### src/rtl/fifo_pkt_pkg.sv
// rtl/fifo_pkt_pkg.sv - shared constants and word layout for the packed write FIFO
//
// Purpose: lane geometry, sequence width, field offsets and the packed word
// type shared by the write-side packer and the FIFO reader.
// Word layout (140 bits): [139:133] seq, [132] last, [131:128] lane mask,
// [127:0] lanes, with lane k at [32k+31:32k].
package fifo_pkt_pkg;

  localparam int LANE_W   = 32;
  localparam int LANES    = 4;
  localparam int SEQ_W    = 7;
  localparam int DATA_W   = LANES * LANE_W;
  localparam int WORD_W   = DATA_W + LANES + 1 + SEQ_W;
  localparam int CNT_W    = $clog2(LANES);

  localparam int SEQ_LSB  = 133;
  localparam int LAST_BIT = 132;
  localparam int MASK_LSB = 128;

  typedef struct packed {
    logic [SEQ_W-1:0]  seq;
    logic              last;
    logic [LANES-1:0]  mask;
    logic [DATA_W-1:0] data;
  } fifo_word_t;

endpackage

### src/rtl/fifo_wr_packer.sv
// rtl/fifo_wr_packer.sv - packs 32-bit beats into 140-bit FIFO words on the write side
//
// Purpose: accumulates up to LANES input beats into one FIFO word with a lane
// mask, last flag and sequence number, and drives the async FIFO write port.
// A partial word is pushed out by the flush input or by the idle timer.
// Ports:
//   wrclk, wrrst_n        write-domain clock, async active-low reset
//   s_valid/s_ready       input beat handshake; s_data payload, s_last end of packet
//   flush                 level request to push out a partial word (last=0)
//   fifo_wren/wrdata      FIFO write port; fifo_wrfull blocks writes
//   pkt_cnt               count of words written with last=1 (wraps)
module fifo_wr_packer
  import fifo_pkt_pkg::*;
#(
  parameter int IDLE_TO = 16
) (
  input  logic              wrclk,
  input  logic              wrrst_n,
  input  logic              s_valid,
  output logic              s_ready,
  input  logic [LANE_W-1:0] s_data,
  input  logic              s_last,
  input  logic              flush,
  output logic              fifo_wren,
  output logic [WORD_W-1:0] fifo_wrdata,
  input  logic              fifo_wrfull,
  output logic [15:0]       pkt_cnt
);

  localparam int TMR_W = (IDLE_TO > 1) ? $clog2(IDLE_TO) : 1;
  localparam logic [TMR_W-1:0] TMR_MAX = TMR_W'((IDLE_TO > 0) ? IDLE_TO - 1 : 0);

  logic [DATA_W-1:0] acc;
  logic [CNT_W-1:0]  cnt;
  logic [SEQ_W-1:0]  seq;
  logic [TMR_W-1:0]  timer;
  logic              out_vld;
  logic              out_last;
  logic [LANES-1:0]  out_mask;
  logic [DATA_W-1:0] out_data;

  logic              drain;
  logic              accept;
  logic              complete;
  logic              timeout;
  logic              flush_go;
  logic [DATA_W-1:0] merged;
  logic [LANES-1:0]  full_mask;
  logic [LANES-1:0]  part_mask;
  fifo_word_t        word;

  always_comb begin
    drain    = out_vld && !fifo_wrfull;
    s_ready  = !out_vld || !fifo_wrfull;
    accept   = s_valid && s_ready;
    complete = accept && ((cnt == CNT_W'(LANES - 1)) || s_last);
    // Timer saturates at TMR_MAX, so a timeout blocked by a full output stays pending.
    timeout  = (IDLE_TO != 0) && (cnt != '0) && (timer == TMR_MAX);
    // s_ready doubles as "output register free this cycle".
    flush_go = (flush || timeout) && (cnt != '0) && !accept && s_ready;

    merged = acc;
    merged[int'(cnt)*LANE_W +: LANE_W] = s_data;
    for (int k = 0; k < LANES; k++) begin
      full_mask[k] = (k <= int'(cnt));
      part_mask[k] = (k < int'(cnt));
    end

    // seq is stamped at write time, so the word always carries the order it enters the FIFO.
    word.seq  = seq;
    word.last = out_last;
    word.mask = out_mask;
    word.data = out_data;
  end

  assign fifo_wren   = drain;
  assign fifo_wrdata = word;

  always_ff @(posedge wrclk or negedge wrrst_n) begin
    if (!wrrst_n) begin
      acc      <= '0;
      cnt      <= '0;
      seq      <= '0;
      timer    <= '0;
      out_vld  <= 1'b0;
      out_last <= 1'b0;
      out_mask <= '0;
      out_data <= '0;
      pkt_cnt  <= '0;
    end else begin
      if (drain) begin
        seq <= seq + 1'b1;
        if (out_last) pkt_cnt <= pkt_cnt + 16'd1;
      end

      if (complete) begin
        out_vld  <= 1'b1;
        out_last <= s_last;
        out_mask <= full_mask;
        out_data <= merged;
        cnt      <= '0;
        acc      <= '0;
      end else if (flush_go) begin
        out_vld  <= 1'b1;
        out_last <= 1'b0;
        out_mask <= part_mask;
        out_data <= acc;
        cnt      <= '0;
        acc      <= '0;
      end else begin
        if (drain) out_vld <= 1'b0;
        if (accept) begin
          acc <= merged;
          cnt <= cnt + 1'b1;
        end
      end

      if (accept || flush_go || (cnt == '0)) begin
        timer <= '0;
      end else if (timer != TMR_MAX) begin
        timer <= timer + 1'b1;
      end
    end
  end

endmodule

### config.mk
export PLATFORM = ihp-sg13g2
export DESIGN_NAME = fifo_wr_packer
export DESIGN_NICKNAME = d
export VERILOG_FILES = /design/src/rtl/fifo_pkt_pkg.sv /design/src/rtl/fifo_wr_packer.sv
export SDC_FILE = /design/constraint.sdc
export NUM_CORES = 1
export LEC_CHECK = 0
export ABC_CLOCK_PERIOD_IN_PS = 1800
export BUFFER_PORTS_ARGS = -buffer_cell sg13g2_buf_2
export CAP_MARGIN = 30
export CORE_UTILIZATION = 30
export DETAILED_ROUTE_END_ITERATION = 16
export GPL_TIMING_DRIVEN = 1
export PLACE_DENSITY = 0.55
export SLEW_MARGIN = 5
export SYNTH_ARGS = -nofsm -noshare
export SYNTH_HDL_FRONTEND = slang
export SYNTH_SLANG_ARGS = --single-unit
### constraint.sdc
create_clock -name wrclk -period 1.8 [get_ports wrclk]
set_input_delay 0.54 -clock wrclk [delete_from_list [all_inputs] [get_ports wrclk]]
set_output_delay 0.54 -clock wrclk [all_outputs]
set_load 0.005 [all_outputs]
After elaboration in Yosys (flattened, before gate mapping)
Index checks and enable logic that the tools add are counted.

$lt $le $gt $ge: 6. Reduce and logical (&&, ||, !) cells: 22. Equality and inequality tests: 3. Shift operators: 2. Add/subtract/negate cells: 5. Mux-type cells: 18.

Operators with widths (count): $mux W128 (5); $bwmux W128 (1); $shift A32 B33 Y128 const A (1); $shiftx A32 B33 Y128 (1); $neg A7 Y33 (1); $add A16 B1 Y16 const B (1); $mux W4 (4); $add A7 B1 Y7 const B (1); $logic_and A1 B1 Y1 (7); $mux W2 (3); $reduce_bool A2 Y1 (3); $reduce_bool A3 Y1 (2); $logic_or A1 B1 Y1 (5); $mux W1 (5); $add A4 B1 Y4 const B (1); $eq A4 B4 Y1 const B (1); $le A2 B2 Y1 const A (2); $lt A1 B2 Y1 const A (2); $ne A4 B4 Y1 const B (1); $logic_not A1 Y1 (3); $add A2 B1 Y2 const B (1); $eq A2 B2 Y1 const B (1); $le A1 B2 Y1 const A (1); $logic_not A2 Y1 (1); other kinds (2) (2).

Word-level logic and storage cells: 65. Flip-flop bits (word level): 291. Bits of input ports: 38.

Depth between registers and ports, before layout
Gate-level depths: netlist of run 1.

Depth after elaboration: 9. Depth in mapped cells: 9.

Least setup slack after synthesis of run 1
No wires, ideal clock.

Path kind: input-to-reg. From: input s_valid. To: register out_data[100]. Stages on the path: 9. Buffers on the path: 5. Data arrival time: 1.388 ns. Library setup time: 0.122 ns. Path slack: 0.290 ns. Required time: 1.678 ns. Cell sequence: buf_4 nand2b_1 buf_4 a21oi_2 nor3_1 buf_4 buf_16 buf_8 mux2_1.

Longest elaborated chain between the ends: 5.

Ends and longest elaborated chain: start, declared (line fifo_wr_packer.sv:19) `input logic s_valid,`; $logic_and A1 B1 Y1 * (line fifo_wr_packer.sv:55) `accept = s_valid && s_ready;`; $logic_not A1 Y1 (line fifo_wr_packer.sv:60) `flush_go = (flush || timeout) && (cnt != '0) && !accept && s_ready;`; $logic_and A1 B1 Y1 (2 in a row) (line fifo_wr_packer.sv:60); $reduce_bool A2 Y1 (no line); end signal, assigned (line fifo_wr_packer.sv:100) `out_data <= merged;`; end, declared (line fifo_wr_packer.sv:40) `logic [DATA_W-1:0] out_data;`.

Mark *: on every way between the ends. The rest lies on a longest branch, timed or not. A chain may end at the register's enable or synchronous reset.

Worst setup path after layout of run 1
From: input fifo_wrfull. To: output s_ready.

Longest elaborated chain between the ends: 2.

Ends and longest elaborated chain: start, declared (line fifo_wr_packer.sv:26) `input logic fifo_wrfull,`; $logic_not A1 Y1 (line fifo_wr_packer.sv:54) `s_ready = !out_vld || !fifo_wrfull;`; $logic_or A1 B1 Y1 (line fifo_wr_packer.sv:54); end, declared (line fifo_wr_packer.sv:20) `output logic s_ready,`.

Every way passes these cells.

==> metrics.md, run 1 <==
| Metric | Value |
|---|---|
| DIE HEIGHT | 317 µm |
| FP Rows | 74 |
| Post-synthesis sequential area ratio | 0.597 |
| Total chip power | 19.4 mW |
| Worst vdd ir | 10.5 mV |
| Antenna Nets Post-Route | 0 |
| Max-fanout violation count | 0 |
| Placer Congestion | 0.529 |
| Chip width | 317 µm |
| IO Pins | 196 |
| FF+latch count, synth | 291 |
| Area grow syn2layout | 19.4% |
| Static Leak | 3350 nW |
| Worst slew margin | 0.872 |
| Max Cap Violations | 0 |
| First-pass GRT wire length | 73600 µm |
| Worst path slowest cell | buf_1 |
| Setup CP Type | input port to primary output |
| H-tree depth | 3 |
| CTS tree | built |
| WHS | 0.268 ns |
| CP top delay family | buffers and inverters |
| Share of cells above drive strength 1 | 0.247 |
| R2r endpoint | out_data[3] |
| Final Util | 0.362 |
| WHS Path Cells | 1 |
| Tcrit/Tclk final | 0.882 |
| Clock tree buffer depth | 3 |
| Gr usage total | 0.0643 |
| 1st-pass router iterations | 4 |
| Via count | 8417 |
| Placed cells | 1342 |
| Fmax | 630 MHz |
| Leading cell types by count after synthesis | dfrbpq_1, mux2_1, inv_1, nand2_1, o21ai_1 |
| Post-CTS Setup Inserts | 0 |
| Reg clk slew, reported paths | 0.02 ns |
| Wire length on Metal4 | 367 µm |
| Via density | 6.05 |
| Library cells used by synthesis | 34 |
| Post-Route WL | 49400 µm |
| CP cell instances | buf_2 > and2_1 > inv_1 > buf_1 > buf_2 |
| Clk Latency, worst-skew pair | 0.27 ns |
| WL Metal3 | 24000 µm |
| Post-place instance area | 26200 µm² |
| Post-layout instance area | 28500 µm² |
| Syn nets | 1124 |
| Grt total ovfl | 0 |
| Reg2Reg Depth | 7 |
| Top cells by area, synth | dfrbpq_1, mux2_1, o21ai_1, nand2_1, inv_1 |
| Die Area | 101000 µm² |
| Setup violations, final | 0 |
| Finished Layout Cells | 1392 |
| RSZ-0062 raised after global routing | no |
| Worst Max-Slew Pin Slew | 0.321 ns |
| Slowest Stage Delay on Critical Path | 0.14 ns |
| Reg2Reg Setup Slack | 0.26 ns |
| Wire per inst | 35.5 µm |
| Port Buffer Count | 195 |
| Sink Count | 291 |
| Crit path buf inv count | 4 |
| DRC | 0 |
| Max Slew Vio Count | 0 |
| CP Data Required Time | 1.26 ns |
| Nature of the critical path endpoint | primary output |
| Post-Route Skew | 0.00955 ns |
| Arrival time at the worst endpoint | 1.05 ns |
| CTS Hold Buffers Added | 0 |
| Hold Fails Final Rpt | 0 |
| Initial DRC count | 281 |
| Number of diodes | 0 |
| Post-synthesis cell count | 1086 |
| Syn Area/Cell | 22.0 µm² |
| Tapcell Cnt | 0 |
| Vias in the first global route | 9321 |
| Clk root buf | buf_16 |
| Hold Path Sink | acc[98] |
| Reg-to-reg critical path startpoint | cnt[1] |
| Initial Utilization | 0.303 |
| Critical Path Start Type | input port |
| DP Wirelength | 37500 µm |
| Worst min-delay path class | flip-flop to flip-flop |
| Area leader, netlist | dfrbpq_1 |
| Most frequent CP cell | buf_2 |
| Post-Syn Area | 23900 µm² |
| Critical Path Source | fifo_wrfull |
| Min-Delay Startpoint | acc[98] |
| Detailed-routing wirelength on Metal2 | 25000 µm |
| Total CTS buffers | 46 |
| Top cell type's share of synthesized area | 0.597 |
| Worst-path fanout max | 4 |
| Largest net degree at the start of global routing | 9 |
| Main synth FF type | dfrbpq_1 |
| Power Density | 680 nW/µm² |
| Status | completed |
| Initial antenna violation count | 0 |
| Synthesis Warnings | 1 |
| Total of cells resized after clock tree synthesis | 0 |
| Min Tclk post-route | 1.59 ns |
| Placeable Area | 78800 µm² |
| Nets | 1428 |
| Most frequent cell after synthesis | dfrbpq_1 |
report_power, final:
group / total (mW) / switching [mW] / internal (mW)
Clock: 6.04 / 2.00 / 4.04
Combinational: 2.61 / 1.13 / 1.48
Sequential: 10.7 / 0.457 / 10.3
Total: 19.4 / 3.59 / 15.8
state kept, by name, indices dropped and copies added, names as in the netlist:
register,count
out_last,1
timer,4
seq,7
out_vld,1
out_data,128
out_mask,4
cnt,2
pkt_cnt,16
acc,128
routing by layer:
layer / GRT usage / share of wire / up-vias
Metal1: - / - / 4439
Metal2: 0.147 / 0.51 / 3927
Metal3: 0.113 / 0.49 / 51
Metal4: 0 / 0.0074 / 0
Metal5: 0 / 0 / -
stage by stage:
| stage | setup TNS, ns | setup WS [ns] |
|---|---|---|
| floorplan | 0 | 0.290 |
| finish | 0 | 0.213 |
| global placement | -1.72 | -0.0395 |
| global route | 0 | 0.142 |
| CTS | 0 | 0.200 |
| detailed placement | -0.681 | -0.0311 |
area by class of cell:
type                            instances  area, µm²
Inverter                              107        582
Sequential cell                       291      14300
Multi-Input combinational cell        592       7770
Fill cell                            4844      50300
Timing Repair Buffer                  352       3630
Clock buffer                           50       2270
kinds of logic after synthesis:
group           synth area share
xor+xnor                  0.0140
simple gates              0.0706
flops                      0.597
compound gates            0.0450
mux                        0.196
buf+inv                   0.0769
how the worst max path moves through the flow:
stage	end	slack (ns)	cells past startpoint
floorplan	out_data[100]	0.29	9
global placement	out_data[79]	-0.04	9
detailed placement	out_data[76]	-0.03	9
CTS	s_ready	0.20	5
global route	out_data[30]	0.14	8
finish	s_ready	0.21	5
cells in the final DEF, fill, tap and decap left out, types with 8 or more instances in the layout:
master,synthesis,layout
dfrbpq_1,291,291
mux2_1,258,258
buf_2,18,236
inv_1,107,107
nand2_1,105,105
o21ai_1,101,101
buf_1,40,71
buf_16,1,50
and2_1,36,36
buf_8,24,35
xnor2_1,20,20
nand3_1,11,11
buf_4,13,10
nor2_1,8,8
nor3_1,8,8
Note: power is estimated with default switching activity, not from simulation.
==> run 2, diff against run 1 <==
PLACE_DENSITY = unset   (was 0.55)
PLACE_DENSITY_LB_ADDON = 0.3   (was unset)
==> metrics.md, run 2 (synthesis gave the netlist of run 1 again) <==
| Metric | Value |
|---|---|
| Wire per inst | 35.9 µm (+1.0%) |
| Reg-to-reg critical path startpoint | cnt[1] |
| Setup violations, final | 0 (unchanged) |
| Total CTS buffers | 46 (unchanged) |
| DR top layer | Metal4 |
| Post-CTS Setup Inserts | 0 (unchanged) |
| Share of cells above drive strength 1 | 0.244 (-0.00286) |
| Setup CP Type | input port to primary output |
| Vias in the first global route | 9363 (+0.45%) |
| Post-Route WL | 50100 µm (+1.3%) |
| Arrival time at the worst endpoint | 1.10 ns (+0.05 ns) |
| Total of cells resized after clock tree synthesis | 0 (unchanged) |
| Post-layout instance area | 28500 µm² (+0.10%) |
| Number of diodes | 0 (unchanged) |
| Status | completed |
| Clk Latency, worst-skew pair | 0.27 ns (about the same) |
| Via density | 6.01 (-0.58%) |
| RSZ-0062 raised after global routing | no |
| Reg clk slew, reported paths | 0.02 ns (about the same) |
| Commonest non-fill, non-tap cells in the layout | dfrbpq_1, mux2_1, buf_2 |
| DP Wirelength | 38200 µm (+1.9%) |
| Worst vdd ir | 7.47 mV (-29%) |
| Fin Setup TNS | 0 ns (unchanged) |
| Chip width | 317 µm (unchanged) |
| Worst slew margin | 0.871 (-0.00117) |
| Fillers | 4822 (-0.45%) |
| Fmax | 608 MHz (-3.5%) |
| Max Cap Violations | 0 (unchanged) |
| Initial Utilization | 0.303 (unchanged) |
| Die Area | 101000 µm² (unchanged) |
| First-pass GRT wire length | 74400 µm (+1.0%) |
| Nature of the critical path endpoint | primary output |
| Internal Power | 15.7 mW (-0.29%) |
| IO Pins | 196 (unchanged) |
| Clock tree buffer depth | 3 (unchanged) |
| CTS Hold Buffers Added | 0 (unchanged) |
| H-tree depth | 3 (unchanged) |
| Via count | 8392 (-0.30%) |
| Gr usage total | 0.0651 (+0.000794) |
| Sink Count | 291 (unchanged) |
| Multi-input logic area | 7770 µm² (unchanged) |
| WHS | 0.268 ns (-0.000958 ns) |
| Placer Congestion | 0.533 (+0.83%) |
| Post-Route Skew | 0.00910 ns (-0.000457 ns) |
| DIE HEIGHT | 317 µm (unchanged) |
| Max Slew Vio Count | 0 (unchanged) |
| Switching power share of the total | 0.186 (+0.00102) |
| Worst Max-Slew Pin Slew | 0.324 ns (+0.00294 ns) |
| Critical Path Source | fifo_wrfull |
| Static Leak | 3360 nW (+0.15%) |
| Detailed-routing wirelength on Metal2 | 24900 µm (-0.42%) |
| Initial antenna violation count | 0 (unchanged) |
| Area grow syn2layout | 19.6% |
| FP Rows | 74 (unchanged) |
| Placeable Area | 78800 µm² (unchanged) |
| 1st-pass router iterations | 4 (unchanged) |
| Regs by FF count | acc x128, out_data x128, pkt_cnt x16 |
| Power share of the combinational group | 0.137 (+0.002) |
| Largest net degree at the start of global routing | 9 (unchanged) |
| Max-fanout violation count | 0 (unchanged) |
| Antenna Nets Post-Route | 0 (unchanged) |
| Post-place instance area | 26300 µm² (+0.22%) |
| DRC | 0 (unchanged) |
| Hold Fails Final Rpt | 0 (unchanged) |
| Min Tclk post-route | 1.64 ns (+0.0570 ns) |
| Worst min-delay path class | flip-flop to flip-flop |
| Grt total ovfl | 0 (unchanged) |
| Psw | 3.60 mW (+0.39%) |
| Sequential cell area | 14300 µm² (unchanged) |
| Tcrit/Tclk final | 0.913 (+0.0316) |
| WL Metal3 | 24600 µm (+2.4%) |
| Min-Delay Startpoint | acc[105] |
| Port Buffer Count | 195 (unchanged) |
| Wire length on Metal4 | 524 µm (+43%) |
| Initial DRC count | 302 (+7.5%) |
| CTS tree | built |
| Clk root buf | buf_16 |
| Total chip power | 19.4 mW (-0.16%) |
| Power Density | 678 nW/µm² (-0.27%) |
| Tapcell Cnt | 0 (unchanged) |
| Nets | 1431 (+0.21%) |
| Critical Path Start Type | input port |
| Worst-path fanout max | 4 (unchanged) |
| Flop pwr share | 0.555 (about the same) |
| Commonest non-fill, non-tap cell in the layout | dfrbpq_1 |
| CP Data Required Time | 1.26 ns (about the same) |
| Clk pwr share | 0.308 (-0.004) |
-- run 2: changes by cell type in the layout (fill, tap and decap cells not counted), sizes merged --
cell,before,now
buf,402,404
inv,107,109
-- run 2: worst paths after layout --
check	to	slack, ns	cells past startpoint
hold / removal	acc[105]	0.27	1
max in group asynchronous	out_data[3]	0.64	4
hold reg to reg	acc[105]	0.27	1
setup / recovery	s_ready	0.16	6
setup reg to reg	out_data[121]	0.35	7
min in group asynchronous	acc[122]	0.62	2
-- run 2: metal layers --
metal | global-route usage | up-vias
Metal5 | 0 | -
Metal4 | 0.000211 | 0
Metal3 | 0.115 | 68
Metal1 | - | 4432
Metal2 | 0.148 | 3892
-- run 2: worst max-delay path, cell delays in order --
cell    delay (ns)
buf_2         0.09
and2_1        0.10
inv_1         0.06
buf_1         0.09
buf_1         0.12
buf_2         0.10
-- run 2: layout make-up --
| cell class | instances | area share |
|---|---|---|
| multi-input cells | 592 | 0.272 |
| flip-flops and latches | 291 | 0.500 |
| clock inverters | 2 | 0.000572 |
| clock buffers | 49 | 0.0779 |
| inverters | 107 | 0.0204 |
| repair buffers | 355 | 0.129 |
-- run 2: metrics by stage --
stage                     std cells  worst slack [ns]   util
final                          1396             0.156  0.362
after global routing           1396            0.0793  0.362
after CTS                      1396             0.138  0.362
after detailed placement       1345            0.0119  0.334
after global placement         1345            0.0276  0.334
after floorplan                1086             0.290      -
-- run 2: power groups by stage --
| stage | clock network [mW] | logic, mW | registers [mW] |
|---|---|---|---|
| 6_report | 5.96 | 2.65 | 10.7 |
| 2_1_floorplan | 0 | 1.47 | 10.7 |
| 3_3_place_gp | 0 | 2.70 | 10.8 |
| 4_1_cts | 6.04 | 2.73 | 10.8 |
| 3_5_place_dp | 0 | 2.72 | 10.8 |
| 5_1_grt | 6.26 | 2.93 | 10.9 |
==> run 3, diff against run 2 <==
SETUP_SLACK_MARGIN = 0.4   (was unset)
SKIP_LAST_GASP = 1   (was unset)
==> metrics.md, run 3 (synthesis gave the netlist of run 1 again) <==
| Metric | Value |
|---|---|
| IO Pins | 196 (unchanged) |
| Total CTS buffers | 46 (unchanged) |
| Status | completed |
| Clk root buf | buf_16 |
| Initial DRC count | 343 (+14%) |
| CP cell instances | buf_16 > and2_2 > inv_4 > buf_8 |
| Fillers | 4806 (-0.33%) |
| Total chip power | 19.5 mW (+0.66%) |
| Chip width | 317 µm (unchanged) |
| Max Cap Violations | 0 (unchanged) |
| Post-layout instance area | 28600 µm² (+0.37%) |
| DRC | 0 (unchanged) |
| Wire per inst | 36.5 µm (+1.8%) |
| Max-fanout violation count | 0 (unchanged) |
| Regs by FF count | acc x128, out_data x128, pkt_cnt x16 |
| Sequential cell area | 14300 µm² (about the same) |
| FP Rows | 74 (unchanged) |
| Finished Layout Cells | 1394 (-0.14%) |
| Tapcell Cnt | 0 (unchanged) |
| Port Buffer Count | 195 (unchanged) |
| Nets | 1430 (-0.070%) |
| Commonest non-fill, non-tap cells in the layout | dfrbpq_1, mux2_1, buf_2 |
| Final worst slack | 0.397 ns (+0.241 ns) |
| Initial antenna violation count | 0 (unchanged) |
| Setup violations, final | 0 (unchanged) |
| Worst path slowest cell | and2_2 |
| Antenna Nets Post-Route | 0 (unchanged) |
| H-tree depth | 3 (unchanged) |
| Number of diodes | 0 (unchanged) |
| First-pass GRT wire length | 74500 µm (+0.19%) |
| Commonest non-fill, non-tap cell in the layout | dfrbpq_1 |
| Post-Route Skew | 0.00711 ns (-0.00198 ns) |
| Initial Utilization | 0.303 (unchanged) |
| CTS tree | built |
| Share of cells above drive strength 1 | 0.261 (+0.0168) |
| Hold Fails Final Rpt | 0 (unchanged) |
| Power Density | 680 nW/µm² (+0.29%) |
| Placer Congestion | 0.527 (-1.2%) |
| Min Tclk post-route | 1.40 ns (-0.241 ns) |
| Worst min-delay path class | flip-flop to flip-flop |
| Setup CP Type | input port to primary output |
| Critical Path Start Type | input port |
| Gr usage total | 0.0656 (+0.000439) |
| Clock tree buffer depth | 3 (unchanged) |
| Multi-input logic area | 7790 µm² (+0.14%) |
| Post-place instance area | 26200 µm² (-0.54%) |
| Tcrit/Tclk final | 0.780 (-0.134) |
| Clk Latency, worst-skew pair | 0.27 ns (about the same) |
| Worst vdd ir | 10.0 mV (+34%) |
| Max Slew Vio Count | 0 (unchanged) |
| Via density | 6.03 (+0.33%) |
| Worst slew margin | 0.874 (+0.00357) |
| Grt total ovfl | 0 (unchanged) |
| Pre-CTS setup slack | 0.0293 ns (+0.0173 ns) |
| Static Leak | 3350 nW (-0.16%) |
| Sink Count | 291 (unchanged) |
| Via count | 8408 (+0.19%) |
| RSZ-0062 raised after global routing | yes |
| 1st-pass router iterations | 4 (unchanged) |
| Reg clk slew, reported paths | 0.02 ns (about the same) |
| Worst Max-Slew Pin Slew | 0.315 ns (-0.00894 ns) |
| Fin Setup TNS | 0 ns (unchanged) |
| Die Area | 101000 µm² (unchanged) |
| Largest net degree at the start of global routing | 9 (unchanged) |
| Area grow syn2layout | 20.0% |
| DP Wirelength | 38400 µm (+0.49%) |
| Post-Route WL | 50900 µm (+1.7%) |
| Arrival time at the worst endpoint | 0.86 ns (-0.24 ns) |
| DIE HEIGHT | 317 µm (unchanged) |
| Worst-path fanout max | 4 (unchanged) |
| Placeable Area | 78800 µm² (unchanged) |
| Slowest Stage Delay on Critical Path | 0.14 ns (+0.02 ns) |
| Fmax | 713 MHz (+17%) |
| Vias in the first global route | 9346 (-0.18%) |
| Nature of the critical path endpoint | primary output |
| CP Data Required Time | 1.26 ns (about the same) |
| Placed cells | 1333 (-0.89%) |
run 3: cell types whose count changed in the layout (fill, tap and decap cells not counted), sizes merged:
cell / delta
inv: -2
run 3: per-stage QoR:
step / hold slack, ns / util
after floorplan: 0.254 / -
after global placement: 0.263 / 0.332
after detailed placement: 0.264 / 0.332
after CTS: 0.272 / 0.362
after global routing: 0.277 / 0.363
final: 0.267 / 0.363
run 3: metal layers:
metal / part of all wire / up-vias / wire (µm) / GRT usage
Metal3: 0.49 / 37 / 25000 / 0.116
Metal1: - / 4421 / - / -
Metal4: 0.0028 / 0 / 141 / 0
Metal5: 0 / - / 0 / 0
Metal2: 0.51 / 3950 / 25800 / 0.149
run 3: repair_timing:
item                       in CTS  in global routing
hold buffers                    0                  0
resized for setup               8                 22
setup buffers                   5                  6
setup endpoints to repair     135                164
pin swaps                       1                  6
run 3: final cells by class:
cell class,count,share of cell area
multi-input cells,592,0.272
clock buffers,50,0.0792
inverters,107,0.0206
repair buffers,354,0.130
flip-flops and latches,291,0.498
run 3: where the power goes:
group	internal (mW)	switching [mW]
clock	4.04	2.03
combinational	1.49	1.15
sequential	10.3	0.484
total	15.8	3.67
run 3: worst max-delay path: cells and delay by family:
kind,cells,cell delay (ns)
buffers and inverters,3,0.18
and+or+nand+nor,1,0.14
run 3: final timing paths:
| check | to | from | slack, ns | depth (start not counted) |
|---|---|---|---|---|
| max | s_ready | fifo_wrfull | 0.40 | 4 |
| min | acc[102] | acc[102] | 0.27 | 1 |
| max reg2reg | out_data[9] | timer[1] | 0.44 | 8 |
| min reg2reg | acc[102] | acc[102] | 0.27 | 1 |
| max in group asynchronous | out_data[80] | wrrst_n | 0.68 | 4 |
| min in group asynchronous | acc[119] | wrrst_n | 0.56 | 1 |
